### config.mk
export PLATFORM = ihp-sg13g2
export DESIGN_NAME = cpu_control_fsm
export DESIGN_NICKNAME = d
export VERILOG_FILES = /design/src/rtl/cpu_control_fsm.sv
export SDC_FILE = /design/constraint.sdc
export NUM_CORES = 1
export LEC_CHECK = 0
export BUFFER_PORTS_ARGS = -buffer_cell sg13g2_buf_1
export CAP_MARGIN = 15
export CORE_AREA = 18 18 81 84
export DETAILED_ROUTE_END_ITERATION = 8
export DIE_AREA = 0 0 99 102
export GPL_TIMING_DRIVEN = 0
export SLEW_MARGIN = 20
export SYNTH_ARGS = -nofsm -noshare
export SYNTH_HDL_FRONTEND = slang
export SYNTH_SLANG_ARGS = --single-unit
### constraint.sdc
create_clock -name clk -period 0.8 [get_ports clk]
set_input_delay 0.04 -clock clk [delete_from_list [all_inputs] [get_ports clk]]
set_output_delay 0.04 -clock clk [all_outputs]
set_load 0.01 [all_outputs]
### src/rtl/cpu_control_fsm.sv
// Multi-cycle control unit for the 16-bit CPU: latches one instruction per run
// handshake and sequences bus select, A/G loads, ALU op and register write.
module cpu_control_fsm #(
  parameter int IDX_W  = 4,
  parameter int DATA_W = 16
) (
  input  logic              clk,
  input  logic              resetn,
  input  logic              run,
  input  logic [DATA_W-1:0] din,
  output logic [IDX_W-1:0]  wr_idx,
  output logic              wr_en,
  output logic [IDX_W-1:0]  rd_idx,
  output logic [1:0]        bus_sel,
  output logic              a_load,
  output logic              g_load,
  output logic              alu_sub,
  output logic              busy,
  output logic              done,
  output logic              illegal
);

  typedef enum logic [1:0] {S_IDLE, S_T1, S_T2, S_T3} state_t;

  localparam logic [IDX_W-1:0] OP_MV  = IDX_W'(0);
  localparam logic [IDX_W-1:0] OP_MVI = IDX_W'(1);
  localparam logic [IDX_W-1:0] OP_ADD = IDX_W'(2);
  localparam logic [IDX_W-1:0] OP_SUB = IDX_W'(3);

  localparam logic [1:0] BUS_REG = 2'b00;
  localparam logic [1:0] BUS_DIN = 2'b01;
  localparam logic [1:0] BUS_G   = 2'b10;

  state_t state, state_nx;

  // Only op/rx/ry are kept; the low nibble of the instruction word is don't-care.
  logic [3*IDX_W-1:0] ir;
  logic [IDX_W-1:0]   op, rx, ry;
  logic               unused_din;

  assign op = ir[3*IDX_W-1 -: IDX_W];
  assign rx = ir[2*IDX_W-1 -: IDX_W];
  assign ry = ir[IDX_W-1:0];
  assign unused_din = ^din[DATA_W-3*IDX_W-1:0];

  always_ff @(posedge clk or negedge resetn) begin
    if (!resetn) begin
      state <= S_IDLE;
      ir    <= '0;
    end else begin
      state <= state_nx;
      if (state == S_IDLE && run)
        ir <= din[DATA_W-1 -: 3*IDX_W];
    end
  end

  always_comb begin
    state_nx = S_IDLE;
    wr_idx   = '0;
    wr_en    = 1'b0;
    rd_idx   = '0;
    bus_sel  = BUS_REG;
    a_load   = 1'b0;
    g_load   = 1'b0;
    alu_sub  = 1'b0;
    busy     = 1'b0;
    done     = 1'b0;
    illegal  = 1'b0;
    case (state)
      S_IDLE: begin
        if (run)
          state_nx = S_T1;
      end
      S_T1: begin
        busy = 1'b1;
        case (op)
          OP_MV: begin
            rd_idx = ry;
            wr_idx = rx;
            wr_en  = 1'b1;
            done   = 1'b1;
          end
          OP_MVI: begin
            bus_sel = BUS_DIN;
            wr_idx  = rx;
            wr_en   = 1'b1;
            done    = 1'b1;
          end
          OP_ADD, OP_SUB: begin
            rd_idx   = rx;
            a_load   = 1'b1;
            state_nx = S_T2;
          end
          default: begin
            done    = 1'b1;
            illegal = 1'b1;
          end
        endcase
      end
      // T2/T3 are only reachable for ADD/SUB; anything else falls back to idle.
      S_T2: begin
        busy = 1'b1;
        if (op == OP_ADD || op == OP_SUB) begin
          rd_idx   = ry;
          g_load   = 1'b1;
          alu_sub  = (op == OP_SUB);
          state_nx = S_T3;
        end
      end
      S_T3: begin
        busy    = 1'b1;
        bus_sel = BUS_G;
        wr_idx  = rx;
        wr_en   = 1'b1;
        done    = 1'b1;
      end
      default: state_nx = S_IDLE;
    endcase
  end

endmodule

# ---- Word-level counts from Yosys, hierarchy flattened
# Cells that the tools add are included.
dict set report totals {
  mem_bits_rw 0
  mem_bits_ro 0
  word_cells 40
  regBits 14
  memories 0
  latchBits 0
}
dict set report op_classes {
  shift 0
  n_reduce_logical 8
  n_bitwise 0
  addsub 0
  mux 24
  n_mul 0
  order_cmp 0
  eq_ne 6
  div_mod_pow 0
}
# cell n
set op_table {}
lappend op_table {{4-bit case mux with 2 select lines} 3}
lappend op_table {{1-bit 2-to-1 mux} 13}
lappend op_table {{4-bit by 2-bit equality test with 1-bit output (second input constant)} 2}
lappend op_table {{4-bit 2-to-1 mux} 2}
lappend op_table {{2-bit case mux with 3 select lines} 1}
lappend op_table {{2-bit equality test (second input constant)} 2}
lappend op_table {{4-bit by 1-bit equality test with 1-bit output (second input constant)} 1}
lappend op_table {{4-bit zero test} 1}
lappend op_table {{2-bit 2-to-1 mux} 2}
lappend op_table {{1-bit case mux with 2 select lines} 2}
lappend op_table {{2-bit case mux with 2 select lines} 1}
lappend op_table {{2-bit OR reduction} 2}
lappend op_table {{4-bit OR reduction} 1}
lappend op_table {{3-bit OR reduction} 1}
lappend op_table {{2-bit by 1-bit equality test with 1-bit output (second input constant)} 1}
lappend op_table {{2-bit zero test} 1}
lappend op_table {{1-bit logical AND} 1}
lappend op_table {{1-bit logical OR} 1}

# ---- Longest topological paths before layout
# Gate-level depths: netlist (run 1).
dict set report depth {
  ltp_word 4
  mapped_depth 5
}

# ---- Worst setup path before layout (run 1)
# No wires, ideal clock.
dict set report synth_path {
  kind {register -> register}
  from {reg state[0]}
  to {reg ir[8]}
  required_time_ns 0.678
  path_slack_ns 0.061
  arrival_ns 0.618
  setup_time_ns 0.122
  synth_period_minus_slack_ns 0.739
  path_stages_with_launch 6
  path_cell_list {dfrbpq_1 inv_4 nand3_1 buf_4 buf_8 mux2_1}
}
dict set report synth_via {
  elab_chain_len 2
}
# element line
set synth_lines {}
lappend synth_lines {{start: declaration} 34} ;# state_t state, state_nx;
lappend synth_lines {{start signal: assignment} 51} ;# state <= state_nx;
lappend synth_lines {{2-bit zero test} 52} ;# if (state == S_IDLE && run)
lappend synth_lines {{1-bit logical AND} 52}
lappend synth_lines {{end signal: assignment} 53} ;# ir <= din[DATA_W-1 -: 3*IDX_W];
lappend synth_lines {{end: declaration} 37} ;# logic [3*IDX_W-1:0] ir;
# Every way passes these cells.
# A chain may end at the register's enable or synchronous reset.

# ---- Worst setup path after layout (run 1)
dict set report layout_path {
  from {reg state[0]}
  to {out rd_idx[0]}
}
dict set report layout_via {
  elab_chain_len 2
  elab_cells_between_ends 3
  cone_classes {2 x eq/ne; 1 x mux}
}
# element line
set layout_lines {}
lappend layout_lines {{2-bit equality test or 2-bit by 1-bit equality test with 1-bit output (tied branches)} 69} ;# case (state)
lappend layout_lines {{4-bit case mux with 2 select lines (*)} 69}
lappend layout_lines {{end: declaration} 13} ;# output logic [IDX_W-1:0] rd_idx,
# Mark *: on every way between the ends. The rest lies on a longest branch, timed or not.

==> results of run 1 <==
==> stage by stage <==
stage / power, uW / setup WS, ns / hold WS [ns]
2_1_floorplan: 1470 / 0.0606 / 0.137
3_3_place_gp: 1580 / -0.0682 / 0.229
3_5_place_dp: 1600 / -0.248 / 0.231
4_1_cts: 1970 / -0.186 / 0.0423
5_1_grt: 2130 / -0.298 / 0.0316
6_report: 2030 / -0.217 / 0.0371
==> sequential cells by signal, summed over array words and instances (netlist names) <==
register	count
ir	12
state	2
==> cell type report <==
| class | count | area [um2] | area share [%] |
|---|---|---|---|
| clock buffer | 3 | 27.2 | 1.36 |
| multi-input combinational | 47 | 562 | 28.2 |
| inverter | 4 | 47.2 | 2.37 |
| buffer | 3 | 47.2 | 2.37 |
| timing repair buffer | 56 | 615 | 30.8 |
| sequential | 14 | 695 | 34.8 |
==> repair_timing <==
action | CTS | global route
cloned | 0 | 0
setup endpoints to repair | 24 | 31
resized for setup | 43 | 15
setup buffers | 20 | 9
pin swaps | 20 | 7
==> cell usage after synthesis <==
cell type  count  area, um2
dfrbpq_1      14        686
mux2_1        11        200
nand2_1        8       58.1
and2_1         6       54.4
nand4_1        4       43.5
nor2_1         4       29.0
o21ai_1        4       36.3
nand3_1        3       27.2
buf_8          2       47.2
inv_1          2       10.9
inv_4          2       21.8
nor2b_1        2       18.1
a21oi_2        1       14.5
a22oi_1        1       10.8
buf_2          1       9.07
buf_4          1       14.5
mux2_2         1       20.0
nor2b_2        1       12.7
or3_1          1       12.7
==> worst max-delay path, stage by stage, from the launching register on <==
cell and delay (ns):
dfrbpq_2 0.22, nor2b_2 0.17, a22oi_1 0.16, o21ai_1 0.14, buf_2 0.12
==> worst paths after layout <==
check | start | endpoint
max | state[0] | rd_idx[0]
min | din[6] | ir[2]
max reg2reg | state[0] | ir[11]
min reg2reg | ir[2] | ir[2]
max in group asynchronous | resetn | ir[0]
min in group asynchronous | resetn | state[0]
==> cells by family (layout without fill, tap and decap cells) <==
| family | Yosys count | count (layout) | share of synthesized area, % |
|---|---|---|---|
| multiplexers | 12 | 12 | 16.6 |
| flip-flops | 14 | 14 | 51.7 |
| buffers and inverters | 8 | 66 | 7.80 |
| AO/OA/AOI/OAI | 6 | 6 | 4.65 |
| AND/OR/NAND/NOR | 29 | 29 | 19.3 |
==> per-layer routing <==
metal   part of all wire [%]  wire, um  vias to the layer above
Metal2                    61      2000                      283
Metal5                     0         0                        -
Metal4                   2.9        96                        0
Metal1                     -         -                      362
Metal3                    36      1160                       18
==> cells in the final DEF, fill, tap and decap left out <==
cell type and instances:
o21ai_1 4, nand2_1 6, nor2b_2 3, nand3_1 3, nor2_1 1, and2_1 6
buf_8 9, inv_1 2, dfrbpq_2 5, mux2_1 11, a22oi_1 1, a21oi_2 1
nand4_1 4, buf_4 1, nand2_2 2, dfrbpq_1 9, mux2_2 1, buf_2 26
nor2_2 3, buf_16 1, or3_1 1, inv_8 2, buf_1 25
==> report_power, final <==
group / internal [uW] / switching, uW / total [uW]
clock: 75.6 / 134 / 210
sequential: 1130 / 71.6 / 1200
combinational: 376 / 239 / 615
==> impl_metrics.json, run 1 <==
{
  "finalHoldViolations": 0,
  "postLayoutCoreUtil_pct": 49.7,
  "fanout_violations": 0,
  "rows": 17,
  "diodes": 0,
  "setup_viol": 31,
  "finalNetCount": 148,
  "syn_avg_cell_area_um2": 19.2,
  "area.growth.synth_to_final_pct": 50.3,
  "core_um2": 4010,
  "track_usage_pct": 4.81,
  "stdcell_area_um2": 1990,
  "antenna_found_initial": 0,
  "ctsHoldBuffers": 0,
  "tightest_slew_ns": 0.222,
  "dpl_cell_area_um2": 1590,
  "drt-wirelength-per-cell_um": 25.7,
  "crit_type": "reg -> out",
  "yosys_warnings": 1,
  "portBuffers": 31,
  "nWellTaps": 0,
  "die_x_um": 99,
  "drt-initial-drc-count": 29,
  "drt-total-wl_mm": 3.26,
  "pwr_density_cell_nw_per_um2": 1020,
  "ys_ff_latch": 14,
  "cp_data_required_time_ns": 0.76,
  "gr-usage-metal3_pct": 6.09,
  "cts_buffers": 3,
  "clock_latency_ns": 0.18,
  "timing.final.crit_share_pct": 127,
  "vdd_drop_max_mv": 6.70,
  "root_buffer": "buf_2",
  "max-slew-margin-rel_pct": 91.2,
  "worst_slack_ns": -0.217,
  "ioPinCount": 36,
  "fin_crit_ns": 1.02,
  "cp.arrival_ns": 0.98,
  "syn_nets": 88,
  "htree_levels": 1,
  "cts_buffer_depth": 2,
  "worstSetupEndpointType": "primary output",
  "drv_cap": 0,
  "start_util_pct": 33.1,
  "netlist_instances": 69,
  "clock-sinks": 14,
  "fmax_mhz": 983,
  "hold_class": "in -> reg",
  "critPathMaxFanout": 4,
  "num_vias": 663,
  "min_path_cells": 2,
  "path_clk_slew_ns": 0.08,
  "fin_cells": 127,
  "ys_types": 19,
  "grt_use_metal4_pct": 0,
  "rsz0062_at_grt": "yes",
  "grt_max_degree": 9,
  "dp_cells": 105,
  "dp_hpwl_mm": 2.22,
  "grt_pass1_vias": 713,
  "grt_pass1_wl_mm": 5.08,
  "timing.reg2reg.setup_slack_ns": -0.16,
  "routed_via_density": 5.22,
  "drive_gt1_share_pct": 42.5,
  "synth_seq_area_share_pct": 51.7,
  "finalSetupTns_ns": -4.52,
  "cts_tree": "built",
  "grt_busiest_layer": "Metal2",
  "syn_area_um2": 1330,
  "globalRouteOverflowTotal": 0,
  "ff2ff_path_depth": 8,
  "die_area_um2": 10100,
  "drc": 0,
  "skew_ns": 0.00527,
  "drt_pass1_iterations": 4,
  "worstSetupStartpointType": "flip-flop",
  "p_leak_uw": 0.143,
  "globalplace.congestion": 0.497,
  "die_y_um": 102,
  "violations": "setup timing",
  "outcome": "finished with violations",
  "fillers": 230,
  "slew_viol_final": 0,
  "grtUsagemetal2_pct": 14.0,
  "route.antenna.remaining_nets": 0
}
No activity file was read; power rests on OpenSTA's default activity.
==> run 2, diff against run 1 <==
Settings changed: CELL_PAD_IN_SITES_DETAIL_PLACEMENT set to 0, CELL_PAD_IN_SITES_GLOBAL_PLACEMENT set to 1, PLACE_DENSITY_LB_ADDON set to 0.1.
==> run 2 against run 1 <==
Effect of this change: the flow still finishes with violations (setup timing); combinational power rose by 2%; critical path depth rose by 1; worst hold slack improved by 0.0018 ns; clock power barely moved; largest power group unchanged.
==> impl_metrics.json, run 2 (synthesized netlist as in run 1, its figures left out) <==
{
  "top_register": "ir",
  "largestRegisters": "ir x12, state x2",
  "hold_start": "din[12]",
  "setup.worst_path.start": "ir[9]",
  "grt_pass1_vias": 761,
  "rows": 17,
  "power_switching_uw": 442,
  "globalRouteOverflowTotal": 0,
  "combPwrFrac_pct": 30.7,
  "skew_ns": 0.00546,
  "finalHoldViolations": 0,
  "crit_type": "reg -> out",
  "worstSetupEndpointType": "primary output",
  "ctsHoldBuffers": 0,
  "grtUsagemetal2_pct": 11.2,
  "pwr-share-clk_pct": 10.4,
  "tightest_slew_ns": 0.236,
  "area.growth.synth_to_final_pct": 52.9,
  "cts_tree": "built",
  "cts_buffer_depth": 2,
  "internal_power_uw": 1600,
  "grt_busiest_layer": "Metal2",
  "path_clk_slew_ns": 0.08,
  "dp_hpwl_mm": 2.33,
  "layout_common_cells": "buf_1 (32), buf_2 (28), mux2_1 (11), dfrbpq_1 (9), buf_8 (8)",
  "track_usage_pct": 4.45,
  "cp.arrival_ns": 0.96,
  "fin_crit_ns": 0.999,
  "clock_latency_ns": 0.18,
  "dp_cells": 105,
  "drt_pass1_iterations": 4,
  "die_x_um": 99,
  "htree_levels": 1,
  "reg2reg_from": "state[0]",
  "clock-sinks": 14,
  "die_area_um2": 10100,
  "slew_viol_final": 0,
  "grt_pass1_wl_mm": 4.89,
  "holdWs_ns": 0.0389,
  "grt_max_degree": 9,
  "fin_cells": 135,
  "globalplace.congestion": 0.508,
  "ioPinCount": 36,
  "grt_use_metal4_pct": 0,
  "worst_slack_ns": -0.199,
  "vdd_drop_max_mv": 6.10,
  "violations": "setup timing",
  "nWellTaps": 0,
  "gr-usage-metal3_pct": 7.02,
  "hold_class": "in -> reg",
  "diodes": 0,
  "cp_data_required_time_ns": 0.76,
  "fanout_violations": 0,
  "setup_viol": 30,
  "critPathMaxFanout": 6,
  "cts_buffers": 3,
  "pwr_density_cell_nw_per_um2": 1000,
  "dpl_cell_area_um2": 1590,
  "drc": 0,
  "route.antenna.remaining_nets": 0,
  "max-slew-margin-rel_pct": 90.6,
  "timing.final.crit_share_pct": 125,
  "p_leak_uw": 0.137,
  "drive_gt1_share_pct": 40.0,
  "layout_commonest_cell": "buf_1",
  "core_um2": 4010,
  "antenna_found_initial": 0,
  "worstSetupStartpointType": "flip-flop",
  "root_buffer": "buf_2",
  "start_util_pct": 33.1,
  "fmax_mhz": 1000,
  "drt-total-wl_mm": 3.08,
  "outcome": "finished with violations",
  "portBuffers": 31,
  "finalSetupTns_ns": -4.05,
  "routed_via_density": 4.91,
  "num_vias": 663,
  "stdcell_area_um2": 2030,
  "drv_cap": 0,
  "finalNetCount": 156,
  "switching_share_pct": 21.7,
  "drt-initial-drc-count": 29,
  "seq_power_share_pct": 58.9,
  "drt-wirelength-per-cell_um": 22.8,
  "largest_reg_flops": 12,
  "rsz0062_at_grt": "yes",
  "die_y_um": 102
}
[run 2: cell count changes in the layout (fill, tap and decap cells not counted), sizes merged]
cell,delta
buf,+8
[run 2: timing repair]
item	in CTS	in global routing
hold endpoints to repair	0	0
pin swaps	21	5
endpoints found under the setup margin	24	31
resized for setup	43	16
setup buffers	28	8
[run 2: final timing paths]
kind                       cells past startpoint  slack, ns        end
setup / recovery                               5      -0.20  wr_idx[0]
hold / removal                                 2       0.04      ir[8]
setup reg to reg                               8      -0.15      ir[7]
hold reg to reg                                1       0.33      ir[2]
max in group asynchronous                      2       0.48      ir[1]
min in group asynchronous                      2       0.23      ir[3]
[run 2: worst max-delay path, cell delays in order, from the launching register on]
cell and delay (ns):
dfrbpq_2 0.21, buf_8 0.08, or3_1 0.15, a21oi_2 0.14
and2_1 0.12, buf_2 0.08
[run 2: cell type report]
cell class | count | area (um2)
sequential | 14 | 695
timing repair buffer | 64 | 660
inverter | 4 | 39.9
fill | 245 | 1980
clock buffer | 3 | 27.2
multi-input combinational | 47 | 559
buffer | 3 | 47.2
[run 2: metrics by stage]
stage	utilization [%]	setup WS, ns	total power [uW]
finish	50.6	-0.199	2040
global route	50.6	-0.296	2140
CTS	47.8	-0.211	1980
detailed placement	39.6	-0.260	1610
global placement	38.7	-0.124	1590
floorplan	-	0.0606	1470
[run 2: metal layers]
metal	share of wire (%)	wire (um)
Metal3	45	1400
Metal4	0	0
Metal5	0	0
Metal2	55	1680
[run 2: power groups by stage]
| stage | combinational (uW) | sequential [uW] | clock [uW] |
|---|---|---|---|
| 2_1_floorplan | 282 | 1190 | 0 |
| 3_3_place_gp | 377 | 1210 | 0 |
| 3_5_place_dp | 399 | 1210 | 0 |
| 4_1_cts | 559 | 1200 | 220 |
| 5_1_grt | 681 | 1220 | 241 |
| 6_report | 625 | 1200 | 212 |
==> run 3, diff against run 2 <==
Settings changed: BUFFER_PORTS_ARGS -buffer_cell sg13g2_buf_1 to not set, DONT_BUFFER_PORTS set to 1, REMOVE_ABC_BUFFERS set to 1.
==> run 3 against run 2 <==
Effect of this change: the run still ends with setup timing unresolved; critical path type unchanged; final cell count decreased by 23%; cell area decreased by 11%; first-iteration DRC count increased by 130%.
==> impl_metrics.json, run 3 (synthesized netlist as in run 1, its figures left out) <==
{
  "worstSetupStartpointType": "flip-flop",
  "die_y_um": 102,
  "cp.arrival_ns": 0.91,
  "power_switching_uw": 406,
  "stdcell_area_um2": 1810,
  "seq_power_share_pct": 62.4,
  "root_buffer": "buf_2",
  "drc": 0,
  "cp_data_required_time_ns": 0.76,
  "dpl_cell_area_um2": 1280,
  "route.antenna.remaining_nets": 0,
  "worstSetupEndpointType": "primary output",
  "routed_via_density": 5.38,
  "drt-initial-drc-count": 66,
  "skew_ns": 0.00343,
  "top_register": "ir",
  "drt-wirelength-per-cell_um": 26.4,
  "rsz0062_at_grt": "yes",
  "path_clk_slew_ns": 0.08,
  "cts_buffers": 3,
  "combPwrFrac_pct": 26.6,
  "rows": 17,
  "grt_pass1_vias": 541,
  "largestRegisters": "ir x12, state x2",
  "hold_class": "in -> reg",
  "crit_type": "reg -> out",
  "pwr_density_cell_nw_per_um2": 1060,
  "finalNetCount": 125,
  "timing.final.crit_share_pct": 119,
  "ioPinCount": 36,
  "tightest_slew_ns": 0.217,
  "start_util_pct": 33.1,
  "clock-sinks": 14,
  "die_area_um2": 10100,
  "dp_hpwl_mm": 2.04,
  "fanout_violations": 0,
  "drive_gt1_share_pct": 33.7,
  "grt_max_degree": 15,
  "layout_common_cells": "buf_1 (13), dlygate4sd3_1 (13), mux2_1 (11), dfrbpq_1 (9)",
  "fin_crit_ns": 0.949,
  "htree_levels": 1,
  "violations": "setup timing",
  "vdd_drop_max_mv": 6.50,
  "critPathMaxFanout": 5,
  "cts_tree": "built",
  "outcome": "finished with violations",
  "internal_power_uw": 1520,
  "die_x_um": 99,
  "track_usage_pct": 3.70,
  "clock_latency_ns": 0.18,
  "totalPowerFinal_uw": 1920,
  "cts_buffer_depth": 2,
  "antenna_found_initial": 0,
  "fmax_mhz": 1050,
  "finalHoldViolations": 0,
  "diodes": 0,
  "worst_slack_ns": -0.149,
  "globalRouteOverflowTotal": 0,
  "num_vias": 560,
  "drv_cap": 0,
  "p_leak_uw": 0.150,
  "drt_pass1_iterations": 3,
  "max-slew-margin-rel_pct": 91.3,
  "portBuffers": 0,
  "switching_share_pct": 21.1,
  "area.growth.synth_to_final_pct": 36.1,
  "fillers": 251,
  "setup_viol": 25,
  "slew_viol_final": 0,
  "grt_pass1_wl_mm": 3.92,
  "core_um2": 4010,
  "nWellTaps": 0,
  "drt-total-wl_mm": 2.75,
  "pwr-share-clk_pct": 11.1,
  "largest_reg_flops": 12,
  "globalplace.congestion": 0.470
}
==> run 3: cell types whose count changed in the layout (fill, tap and decap cells not counted), sizes merged <==
cell         delta
buf            -44
dlygate4sd3    +13
==> run 3: layout make-up <==
type	instances	area (um2)	area share [%]
multi-input cells	47	566	31.4
clock buffers	3	27.2	1.51
repair buffers	36	481	26.6
inverters	4	36.3	2.01
flip-flops and latches	14	695	38.5
==> run 3: worst paths after layout <==
check,startpoint,endpoint,slack [ns],depth (start not counted)
hold reg to reg,ir[2],ir[2],0.33,1
min in group asynchronous,resetn,ir[6],0.55,2
hold / removal,run,state[0],0.15,4
setup / recovery,ir[9],wr_idx[3],-0.15,4
setup reg to reg,state[0],ir[7],-0.06,6
max in group asynchronous,resetn,ir[4],0.19,2
==> run 3: per-stage QoR <==
stage          cells  TNS, ns  setup slack (ns)  util, %  hold slack [ns]
3_5_place_dp      69    -2.14            -0.213     32.0            0.143
4_1_cts           94    -1.79            -0.178     41.4            0.137
3_3_place_gp      65    -6.84            -0.498     31.3            0.143
2_1_floorplan     65    -2.65            -0.243        -            0.137
6_report         104    -2.06            -0.149     45.0            0.152
5_1_grt          104    -3.55            -0.223     45.0            0.146
==> run 3: metal layers <==
layer | vias up | routed length (um) | track usage, %
Metal5 | - | 0 | 0
Metal1 | 316 | - | -
Metal2 | 236 | 1500 | 9.45
Metal4 | 0 | 22 | 0
Metal3 | 8 | 1230 | 5.72
==> run 3: power by group through the flow <==
stage	combinational, uW	sequential, uW	clock [uW]
after floorplan	223	1200	0
after global placement	263	1220	0
after detailed placement	287	1210	0
after CTS	423	1200	222
after global routing	549	1220	236
final	511	1200	212
==> run 3: timing repair <==
action | 4_1_cts | 5_1_grt
setup endpoints to repair | 29 | 29
resized for setup | 20 | 13
hold buffers | 13 | 0
cloned | 0 | 0
setup buffers | 9 | 9
pin swaps | 9 | 10
hold endpoints to repair | 26 | 0
==> run 3: critical path, stage by stage, from the launching register on <==
cell and delay, ns:
dfrbpq_2 0.21, buf_8 0.07, or3_1 0.16, a21oi_2 0.14, and2_2 0.15
